File: config.mk
export PLATFORM = ihp-sg13g2
export DESIGN_NAME = mem_arbiter
export DESIGN_NICKNAME = d
export VERILOG_FILES = /design/src/rtl/mem_arbiter.sv
export SDC_FILE = /design/constraint.sdc
export NUM_CORES = 1
export LEC_CHECK = 0
export BUFFER_PORTS_ARGS = -buffer_cell sg13g2_buf_4
export CORE_MARGIN = 20
export CORE_UTILIZATION = 52
export DETAILED_ROUTE_END_ITERATION = 10
export PLACE_DENSITY = 0.82
export SYNTH_ARGS = -nofsm -noshare
export SYNTH_HDL_FRONTEND = slang
export SYNTH_SLANG_ARGS = --single-unit
File: constraint.sdc
create_clock -name clk -period 1.2 [get_ports clk]
set_input_delay 0.24 -clock clk [delete_from_list [all_inputs] [get_ports clk]]
set_output_delay 0.24 -clock clk [all_outputs]
set_load 0.005 [all_outputs]
File: src/rtl/mem_arbiter.sv
// ============================================================================
// Module   : mem_arbiter
// Brief    : IF/D arbiter onto one shared req/ack memory port (IDLE/ISSUE/RESP).
//            Optional IF starvation guard: define MEM_ARB_STARVE_GUARD_EN.
// Revision : 1.0 - initial release
// ============================================================================
`default_nettype none

module mem_arbiter #(
    parameter int TIMEOUT  = 64,
    parameter int MAX_WAIT = 4
) (
    input  logic        clk,
    input  logic        rst,
    input  logic        if_req,
    input  logic [31:0] if_addr,
    output logic [31:0] if_rdata,
    output logic        if_ready,
    input  logic        d_req,
    input  logic        d_we,
    input  logic [31:0] d_addr,
    input  logic [31:0] d_wdata,
    input  logic [3:0]  d_be,
    output logic [31:0] d_rdata,
    output logic        d_ready,
    output logic        mem_req,
    output logic        mem_we,
    output logic [31:0] mem_addr,
    output logic [31:0] mem_wdata,
    output logic [3:0]  mem_be,
    input  logic        mem_ack,
    input  logic [31:0] mem_rdata,
    output logic        busy,
    output logic        err
);

    localparam int               c_CNT_W    = $clog2(TIMEOUT) + 1;
    localparam logic [c_CNT_W-1:0] c_TMO_LAST = c_CNT_W'(TIMEOUT - 1);

    typedef enum logic [1:0] {
        ST_IDLE  = 2'd0,
        ST_ISSUE = 2'd1,
        ST_RESP  = 2'd2
    } state_t;

    state_t               r_state;
    state_t               w_next;
    logic                 r_owner_d;
    logic                 r_we;
    logic [31:0]          r_addr;
    logic [31:0]          r_wdata;
    logic [3:0]           r_be;
    logic [c_CNT_W-1:0]   r_tcnt;
    logic [31:0]          r_if_rdata;
    logic [31:0]          r_d_rdata;
    logic                 r_err;

    logic                 w_grant;
    logic                 w_grant_d;
    logic                 w_pick_d;
    logic                 w_issue;
    logic                 w_done;
    logic [31:0]          w_cap;

`ifdef MEM_ARB_STARVE_GUARD_EN
    logic [15:0]          r_starve;

    // IF wins over a pending D only once D has been granted MAX_WAIT times in a row
    assign w_pick_d = d_req && !(if_req && (r_starve == 16'(MAX_WAIT)));

    always_ff @(posedge clk) begin
        if (rst) begin
            r_starve <= '0;
        end else if (r_state == ST_IDLE) begin
            if (!if_req || (w_grant && !w_grant_d))
                r_starve <= '0;
            else if (w_grant_d)
                r_starve <= r_starve + 16'd1;
        end
    end
`else
    logic w_unused_max_wait;
    assign w_unused_max_wait = (MAX_WAIT != 0);
    assign w_pick_d          = d_req;
`endif

    always_comb begin
        w_next    = r_state;
        w_grant   = 1'b0;
        w_grant_d = 1'b0;
        case (r_state)
            ST_IDLE: begin
                if (w_pick_d) begin
                    w_grant   = 1'b1;
                    w_grant_d = 1'b1;
                    w_next    = ST_ISSUE;
                end else if (if_req) begin
                    w_grant = 1'b1;
                    w_next  = ST_ISSUE;
                end
            end
            ST_ISSUE: begin
                if (mem_ack || (r_tcnt == c_TMO_LAST))
                    w_next = ST_RESP;
            end
            ST_RESP:  w_next = ST_IDLE;
            default:  w_next = ST_IDLE;
        endcase
    end

    assign w_done = (r_state == ST_ISSUE) && (w_next == ST_RESP);
    // Stores and timeouts both return zero data
    assign w_cap  = (mem_ack && !r_we) ? mem_rdata : 32'd0;

    always_ff @(posedge clk) begin
        if (rst) begin
            r_state    <= ST_IDLE;
            r_owner_d  <= 1'b0;
            r_we       <= 1'b0;
            r_addr     <= '0;
            r_wdata    <= '0;
            r_be       <= '0;
            r_tcnt     <= '0;
            r_if_rdata <= '0;
            r_d_rdata  <= '0;
            r_err      <= 1'b0;
        end else begin
            r_state <= w_next;
            if (w_grant) begin
                r_owner_d <= w_grant_d;
                r_addr    <= w_grant_d ? d_addr : if_addr;
                r_we      <= w_grant_d & d_we;
                r_wdata   <= w_grant_d ? d_wdata : 32'd0;
                r_be      <= w_grant_d ? d_be : 4'd0;
            end
            if ((r_state == ST_ISSUE) && (w_next == ST_ISSUE))
                r_tcnt <= r_tcnt + 1'b1;
            else
                r_tcnt <= '0;
            if (w_done) begin
                if (r_owner_d)
                    r_d_rdata <= w_cap;
                else
                    r_if_rdata <= w_cap;
                if (!mem_ack)
                    r_err <= 1'b1;
            end
        end
    end

    assign w_issue   = (r_state == ST_ISSUE);
    assign busy      = (r_state != ST_IDLE);
    assign mem_req   = w_issue;
    assign mem_we    = w_issue & r_we;
    assign mem_addr  = w_issue ? r_addr  : 32'd0;
    assign mem_wdata = w_issue ? r_wdata : 32'd0;
    assign mem_be    = w_issue ? r_be    : 4'd0;
    assign if_ready  = (r_state == ST_RESP) && !r_owner_d;
    assign d_ready   = (r_state == ST_RESP) &&  r_owner_d;
    assign if_rdata  = r_if_rdata;
    assign d_rdata   = r_d_rdata;
    assign err       = r_err;

endmodule

`default_nettype wire

==> flow_summary.ini, run 1 <==
[outcome]
status = complete, but fails checks
failed_checks = max-fanout violations, negative setup slack

[detailed_routing]
drcViolationCount = 0
wl_um = 38140
first_pass_iters = 5
wl_per_cell_um = 28.15
drtAntennaViolNets = 0
vias = 7439
viasPerCell = 5.490
drt_iter0_markers = 479

[logic_synthesis]
ys_types = 28
yosysSeqAreaShare = 0.5099
synth_area_per_cell_um2 = 17.27
synth_flop_cell = dfrbpq_1
yosys.area.top_type = dfrbpq_1
synth_warnings = 1
syn_inst = 801
synth_top_area_frac = 0.5099
netlist_area_mm2 = 0.01384
ys_ff_latch = 144
yosys-top-cells-area = dfrbpq_1 (51%), a21o_2 (5.1%), a21oi_2 (5.1%), and2_1 (4.5%), nand3_1 (4.3%)

[sta]
drv_fanout = 1
fmax_ghz = 0.7406
worst_slack_ns = -0.1502
worst_pin_slew_ns = 0.2187
slew_viol_final = 0
max_slew_margin = 0.9128
final_hold_viol_count = 0
skew_ns = 0.008724
fin_tns_setup_ns = -9.233
finalCritPeriodShare = 1.125
rsz0062_at_grt = true
finalSetupViolCount = 87
finalCriticalPeriod_ns = 1.350

[grt]
grt_pass1_vias = 7561
grt_max_degree = 17
grt_use_metal4 = 0.0003195
grt_pass1_wl_um = 55510
grt_use_metal3 = 0.1731
antenna_found_initial = 0
grt_usage = 0.1170
grt.overflow.total = 0
grt_util_metal2 = 0.3101
busiest_layer = Metal2

[cells_and_area]
mostFrequentLayoutCells = buf_4 (248), tiehi (144), dfrbpq_1 (140)
final_area_mm2 = 0.02177
drive_gt1_frac = 0.3956
final_common_cell = buf_4
antenna_cells = 0
final_net_count = 1479
area_growth_pct = 57.36
fin_cells = 1355

[cts]
cts_root_buf = buf_8
clk_pin_slew_ns = 0.03
clk_path_buf_depth = 3
clock-sinks = 144
clock_latency_ns = 0.37
cts_made_buffers = 49
postCtsHoldBufs = 0
cts_tree = done
cts_max_level = 5

[placed_design]
place_area_mm2 = 0.01908
place_congestion = 0.5945
port_buffers = 275
place_ws_ns = -0.1381
dp_hpwl_um = 28000
dp.cells = 1274

[setup_path]
worst-path-max-fanout = 8
critPathKind = register to output port
cp_data_arrival_time_ns = 1.11
worstPathRequired_ns = 0.96
start_kind = register
end_kind = output port

[worst_hold_path]
worstHoldPathType = primary input to register

[floorplan]
row_count = 42
io_pins = 276
dieHeight_um = 203.1
start_util = 0.5356
die_area_mm2 = 0.04126
core_area_mm2 = 0.02583
die_x_um = 203.1
taps = 0

[power_and_ir_drop]
p_leak_nw = 512.0
peakVddDrop_v = 0.008965
powerDensity_mw_per_mm2 = 677.7

[run]
cap_violations = 0
[cells by family (layout without fill, tap and decap cells)]
family                    Yosys count  count (layout)  share of synthesized area
buffers and inverters             152             563                     0.1074
DFF                               144             144                     0.5099
xor gates and xnor gates            5               5                   0.005246
AOI/OAI and AO/OA                 296             296                     0.2499
and+or+nand+nor                   203             203                     0.1271
other                               1             144                  0.0005246
[layout make-up]
cell class                      count  area (µm²)
Tie cell                          144        1045
Sequential cell                   144        7062
Inverter                           71       393.7
Clock inverter                     16       87.09
Clock buffer                       49        1504
Multi-Input combinational cell    504        5343
Timing Repair Buffer              427        6338
Fill cell                         828        4061
[worst paths after layout]
| check | from | endpoint | slack, ns | cells past startpoint |
|---|---|---|---|---|
| setup / recovery | r_state[1]$_SDFF_PP0_ | mem_wdata[25] | -0.15 | 6 |
| hold / removal | mem_rdata[2] | if_rdata[2]$_SDFFE_PP0P_ | 0.05 | 3 |
| setup reg to reg | r_state[1]$_SDFF_PP0_ | r_addr[29]$_SDFFE_PP0P_ | -0.08 | 8 |
| hold reg to reg | r_tcnt[6]$_SDFF_PP0_ | r_tcnt[6]$_SDFF_PP0_ | 0.28 | 1 |
[through the flow]
stage | total power [W] | utilization | hold slack, ns
final | 0.01476 | 0.8428 | 0.04984
after detailed placement | 0.008614 | 0.7387 | 0.2699
after global routing | 0.01518 | 0.8428 | 0.02621
after floorplan | 0.007855 | - | 0.2564
after global placement | 0.008578 | 0.7381 | 0.2716
after CTS | 0.01455 | 0.8209 | 0.03215
[cell usage after synthesis (32+ instances only)]
library cell / n
a21oi_1: 48
inv_1: 71
a21o_2: 49
a21o_1: 46
nand3_1: 66
dfrbpq_1: 144
nor2_1: 52
a21oi_2: 49
and2_1: 69
o21ai_1: 66
buf_1: 32
a22oi_1: 37
[where the power goes]
part / internal (W) / switching [W] / total (W)
clock network: 0.00399 / 0.00179 / 0.00578
registers: 0.00686 / 0.000103 / 0.00697
logic: 0.00110 / 0.000902 / 0.00200
[what timing repair did]
item                       CTS  global route
setup endpoints to repair  103           143
hold endpoints to repair     0             0
pin swaps                   23            17
setup buffers                8            10
gates resized for setup     76            74
[worst max-delay path: stages (launching register included)]
cell and delay [ns]:
dfrbpq_2 0.18, nand2b_2 0.13, inv_4 0.06, buf_16 0.09, buf_2 0.08, and2_2 0.12, buf_8 0.08
[registers in the layout, summed over array words and instances, names as in the netlist, 2 cells and up]
signal    cells
r_be          4
if_rdata     32
r_wdata      32
r_state       2
r_addr       32
r_tcnt        7
d_rdata      32
[layer usage]
metal | vias to the layer above | routed length (µm)
Metal4 | 0 | 1658
Metal3 | 234 | 15470
Metal5 | - | 0
Metal2 | 3413 | 21020
Metal1 | 3792 | -
Power figures use the tool's default switching activity.
==> run 2: changes to the inputs <==
--- a/config.mk
+++ b/config.mk
@@ -9,6 +9,7 @@
 export CORE_MARGIN = 20
 export CORE_UTILIZATION = 52
 export DETAILED_ROUTE_END_ITERATION = 10
+export MAX_ROUTING_LAYER = Metal4
 export PLACE_DENSITY = 0.82
 export SYNTH_ARGS = -nofsm -noshare
 export SYNTH_HDL_FRONTEND = slang
==> constraint.sdc (replaced) <==
create_clock -name clk -period 1.2 [get_ports clk]
set_input_delay 0.3 -clock clk [delete_from_list [all_inputs] [get_ports clk]]
set_output_delay 0.3 -clock clk [all_outputs]
set_load 0.005 [all_outputs]
==> flow_summary.ini, run 2 (same netlist as run 1, synthesis figures left out) <==
[cts]
cts_made_buffers = 49
clk_path_buf_depth = 3
clock_latency_ns = 0.37
cts_max_level = 5
clock-sinks = 144
clk_pin_slew_ns = 0.03
cts_root_buf = buf_8
cts_tree = done

[setup_path]
rr_endpoint = r_state[1]$_SDFF_PP0_
end_kind = output port
cp_data_arrival_time_ns = 1.11
worst-path-max-fanout = 6
worstPathRequired_ns = 0.90
start_kind = register
reg2reg_depth = 14
r2r-start = r_state[1]$_SDFF_PP0_
critPathKind = register to output port
r2r_slack_ns = -0.18

[grt]
grt.overflow.total = 0
grt_usage = 0.1603
grt_max_degree = 17
grt_pass1_wl_um = 54630
grt_pass1_vias = 7572
antenna_found_initial = 0

[power_and_ir_drop]
p_total_w = 0.01477
p_leak_nw = 503.5
peakVddDrop_v = 0.01504
powerDensity_mw_per_mm2 = 684.0

[sta]
max_slew_margin = 0.8974
finalCritPeriodShare = 1.177
worst_slack_ns = -0.2124
finalCriticalPeriod_ns = 1.412
skew_ns = 0.006854
worst_pin_slew_ns = 0.2572
fmax_ghz = 0.7080
drv_fanout = 1
final_hold_viol_count = 0
fin_tns_setup_ns = -14.55
rsz0062_at_grt = true
slew_viol_final = 0
finalSetupViolCount = 129

[detailed_routing]
route.metal3.wl_um = 16210
vias = 7743
wl_um = 39300
drt-metal2-wl_um = 21110
first_pass_iters = 5
drcViolationCount = 0
viasPerCell = 5.673
wl_metal4_um = 1983
drtAntennaViolNets = 0
drt_iter0_markers = 492
maxUsedRoutingLayer = Metal4
wl_per_cell_um = 28.79

[placed_design]
port_buffers = 275
dp_hpwl_um = 27950
dp.cells = 1272
place_ws_ns = -0.01899
place_congestion = 0.7436

[cells_and_area]
register_area_mm2 = 0.007060
fillers = 882
drive_gt1_frac = 0.3963
mostFrequentLayoutCells = buf_4 (281), tiehi (144), dfrbpq_1 (141)
antenna_cells = 0
final_net_count = 1489
fin_cells = 1365
multiInputGateArea_mm2 = 0.005349
final_common_cell = buf_4
area_growth_pct = 56.05

[floorplan]
die_area_mm2 = 0.04126
core_area_mm2 = 0.02583
dieHeight_um = 203.1
taps = 0
start_util = 0.5356
die_x_um = 203.1
io_pins = 276
row_count = 42

[worst_hold_path]
worstHoldPathType = primary input to register
hp-start = rst
hold_depth = 2
hold_path_end = err$_SDFFE_PP0P_

[outcome]
status = complete, but fails checks
failed_checks = max-fanout violations, negative setup slack

[run]
cap_violations = 0
-- run 2: cell count changes in the layout (fill, tap and decap cells not counted), moves of 3 or more --
cell / delta
buf_1: +4
and2_1: +3
buf_4: +33
and2_2: -3
buf_8: -31
buf_2: +4
-- run 2: critical path, stage by stage, from the launching register on --
cell and delay [ns]:
dfrbpq_2 0.18, nand2b_2 0.12, inv_4 0.07, buf_8 0.09, buf_1 0.09, and2_1 0.11, buf_4 0.10
-- run 2: area by class of cell --
class,count,share of cell area
Timing Repair Buffer,437,0.2849
Clock inverter,16,0.004034
Inverter,71,0.01832
Multi-Input combinational cell,504,0.2477
Sequential cell,144,0.3270
Clock buffer,49,0.06966
Tie cell,144,0.04840
-- run 2: timing repair --
item                                    CTS  global route
resized for setup                        67            59
endpoints found under the setup margin  120           206
hold buffers                              0             0
setup buffers                            14            16
pin swaps                                15            14
-- run 2: worst max path at each step --
stage,startpoint,endpoint,slack [ns],cells past startpoint
6_report,r_state[1]$_SDFF_PP0_,mem_wdata[0],-0.21,6
5_1_grt,r_state[1]$_SDFF_PP0_,mem_wdata[0],-0.27,6
4_1_cts,r_state[1]$_SDFF_PP0_,mem_wdata[7],-0.22,6
3_5_place_dp,r_state[0]$_SDFF_PP0_,r_addr[21]$_SDFFE_PP0P_,-0.02,5
3_3_place_gp,r_tcnt[3]$_SDFF_PP0_,d_rdata[27]$_SDFFE_PP0P_,0.006,6
2_1_floorplan,r_tcnt[0]$_SDFF_PP0_,if_rdata[23]$_SDFFE_PP0P_,0.17,8
-- run 2: per-layer routing --
layer   global-route usage  vias up
Metal1                   -     3807
Metal4            0.002662        0
Metal3              0.1721      352
Metal2              0.3028     3584
Metal5                   -        -
-- run 2: where the power goes --
group	switching, W	internal [W]
sequential	0.000110	0.00686
clock	0.00179	0.00399
combinational	0.000933	0.00108
total	0.00283	0.0119
-- run 2: per-stage QoR --
stage | hold WS [ns] | utilization | instance area (µm²)
final | 0.1070 | 0.8358 | 21590
after global routing | 0.09101 | 0.8358 | 21590
after CTS | 0.08804 | 0.8189 | 21150
after detailed placement | 0.2743 | 0.7370 | 19040
after global placement | 0.2681 | 0.7370 | 19040
after floorplan | 0.2564 | - | 14870
==> run 3: changes to the inputs <==
--- a/config.mk
+++ b/config.mk
@@ -10,7 +10,7 @@
 export CORE_UTILIZATION = 52
 export DETAILED_ROUTE_END_ITERATION = 10
 export MAX_ROUTING_LAYER = Metal4
-export PLACE_DENSITY = 0.82
+export PLACE_DENSITY = 0.87
 export SYNTH_ARGS = -nofsm -noshare
 export SYNTH_HDL_FRONTEND = slang
 export SYNTH_SLANG_ARGS = --single-unit
==> constraint.sdc (replaced) <==
create_clock -name clk -period 1.4 [get_ports clk]
set_input_delay 0.35 -clock clk [delete_from_list [all_inputs] [get_ports clk]]
set_output_delay 0.35 -clock clk [all_outputs]
set_load 0.005 [all_outputs]
==> flow_summary.ini, run 3 (same netlist as run 1, synthesis figures left out) <==
[setup_path]
reg2reg_depth = 7
start_kind = register
critPathKind = register to output port
worstPathRequired_ns = 1.05
critPathMaxStageDelay_ns = 0.18
path_common_cell = buf_16
cp_slowest_cell = dfrbpq_2
rr_endpoint = if_rdata[15]$_SDFFE_PP0P_
end_kind = output port
r2r-start = r_tcnt[1]$_SDFF_PP0_
cp-startpoint = r_state[1]$_SDFF_PP0_
cp_data_arrival_time_ns = 1.13
worstPathCellList = nand2b_2 > inv_8 > buf_16 > buf_16 > and2_1 > buf_8
r2r_slack_ns = 0.05
worst-path-max-fanout = 8

[worst_hold_path]
hp-start = mem_rdata[5]
hold_path_end = d_rdata[5]$_SDFFE_PP0P_
worstHoldPathType = primary input to register
hold_depth = 3

[placed_design]
dp_hpwl_um = 28310
dp.cells = 1263
place_congestion = 0.7430
port_buffers = 275

[cts]
cts_root_buf = buf_8
clock_latency_ns = 0.37
cts_max_level = 5
cts_made_buffers = 49
postCtsHoldBufs = 0
cts_tree = done
clk_path_buf_depth = 3
clk_pin_slew_ns = 0.03
clock-sinks = 144

[grt]
grt_max_degree = 17
grt_usage = 0.1669
grt.overflow.total = 0
grt_pass1_wl_um = 56730
grt_pass1_vias = 7697
antenna_found_initial = 0

[detailed_routing]
drt-metal2-wl_um = 21120
viasPerCell = 5.687
drtAntennaViolNets = 0
wl_um = 39530
vias = 7626
drt_iter0_markers = 633
wl_metal4_um = 1970
first_pass_iters = 5
wl_per_cell_um = 29.48
route.metal3.wl_um = 16440
drcViolationCount = 0

[floorplan]
core_area_mm2 = 0.02583
taps = 0
io_pins = 276
start_util = 0.5356
row_count = 42
die_x_um = 203.1
dieHeight_um = 203.1
die_area_mm2 = 0.04126

[sta]
final_hold_viol_count = 0
slew_viol_final = 0
finalSetupViolCount = 61
worst_pin_slew_ns = 0.3107
skew_ns = 0.007685
worst_slack_ns = -0.07912
fmax_ghz = 0.6761
finalCritPeriodShare = 1.057
finalCriticalPeriod_ns = 1.479
max_slew_margin = 0.8761
rsz0062_at_grt = true
drv_fanout = 1
whs_ns = 0.1601

[outcome]
failed_checks = max-fanout violations, negative setup slack
status = complete, but fails checks

[cells_and_area]
fillers = 945
drive_gt1_frac = 0.3557
final_common_cell = buf_4
fin_cells = 1341
mostFrequentLayoutCells = buf_4 (252), tiehi (144), dfrbpq_1 (142)
area_growth_pct = 53.21
antenna_cells = 0
final_net_count = 1465

[power_and_ir_drop]
powerDensity_mw_per_mm2 = 593.4
p_leak_nw = 514.9
peakVddDrop_v = 0.01492

[run]
cap_violations = 0
[run 3: cell types whose count changed in the layout (fill, tap and decap cells not counted), moves of 2 or more]
cell     previous run  this run
nor2_1             48        51
nor3_1              1         3
buf_1              66        96
inv_2               2         0
buf_4             281       252
nor2_2              4         1
buf_2              44        17
nand2_1             2         4
buf_16             21        23
inv_1              84        86
nand2_2             2         0
nor3_2              2         0
[run 3: worst max-delay path by stage]
stage,to,slack (ns),cells past startpoint
6_report,mem_addr[17],-0.08,6
5_1_grt,mem_wdata[21],-0.16,6
3_5_place_dp,if_rdata[12]$_SDFFE_PP0P_,0.01,7
2_1_floorplan,if_rdata[20]$_SDFFE_PP0P_,0.33,4
3_3_place_gp,d_rdata[3]$_SDFFE_PP0P_,0.15,7
4_1_cts,mem_wdata[20],-0.12,6
[run 3: cell type report]
class | instances | area, µm² | area share
clock buffer | 49 | 1504 | 0.07095
multi-input combinational | 504 | 5313 | 0.2506
clock inverter | 16 | 87.09 | 0.004108
sequential | 144 | 7058 | 0.3329
tie | 144 | 1045 | 0.04930
inverter | 71 | 399.2 | 0.01883
timing repair buffer | 413 | 5793 | 0.2733
[run 3: metal layers]
metal   global-route usage  part of all wire  up-vias
Metal5                   -                 0        -
Metal4            0.005431             0.050        0
Metal3              0.1791              0.42      314
Metal2              0.3125              0.53     3549
Metal1                   -                 -     3763
[run 3: through the flow]
stage          setup TNS (ns)  setup WS, ns  power [W]  utilization  area, µm²
2_1_floorplan               0        0.3336   0.006733            -      14870
3_3_place_gp                0        0.1474   0.007345       0.7315      18900
3_5_place_dp                0       0.01246   0.007385       0.7321      18910
4_1_cts                -6.161       -0.1226    0.01241       0.8030      20740
5_1_grt                -9.109       -0.1646    0.01295       0.8206      21200
6_report               -3.378      -0.07912    0.01258       0.8206      21200
[run 3: critical path: cells and delay by family (launching register included)]
kind | cells | cell delay [ns]
DFF | 1 | 0.18
buffers and inverters | 4 | 0.31
and+or+nand+nor | 2 | 0.26
[run 3: where the power goes]
group / total [W] / internal [W] / switching (W)
registers: 0.00598 / 0.00588 / 0.0000949
clock network: 0.00496 / 0.00342 / 0.00154
logic: 0.00164 / 0.000858 / 0.000784
[run 3: repair_timing]
action / in CTS / in global routing
hold endpoints to repair: 0 / 0
endpoints found under the setup margin: 71 / 103
setup buffers: 5 / 11
resized for setup: 30 / 45
pin swaps: 4 / 2
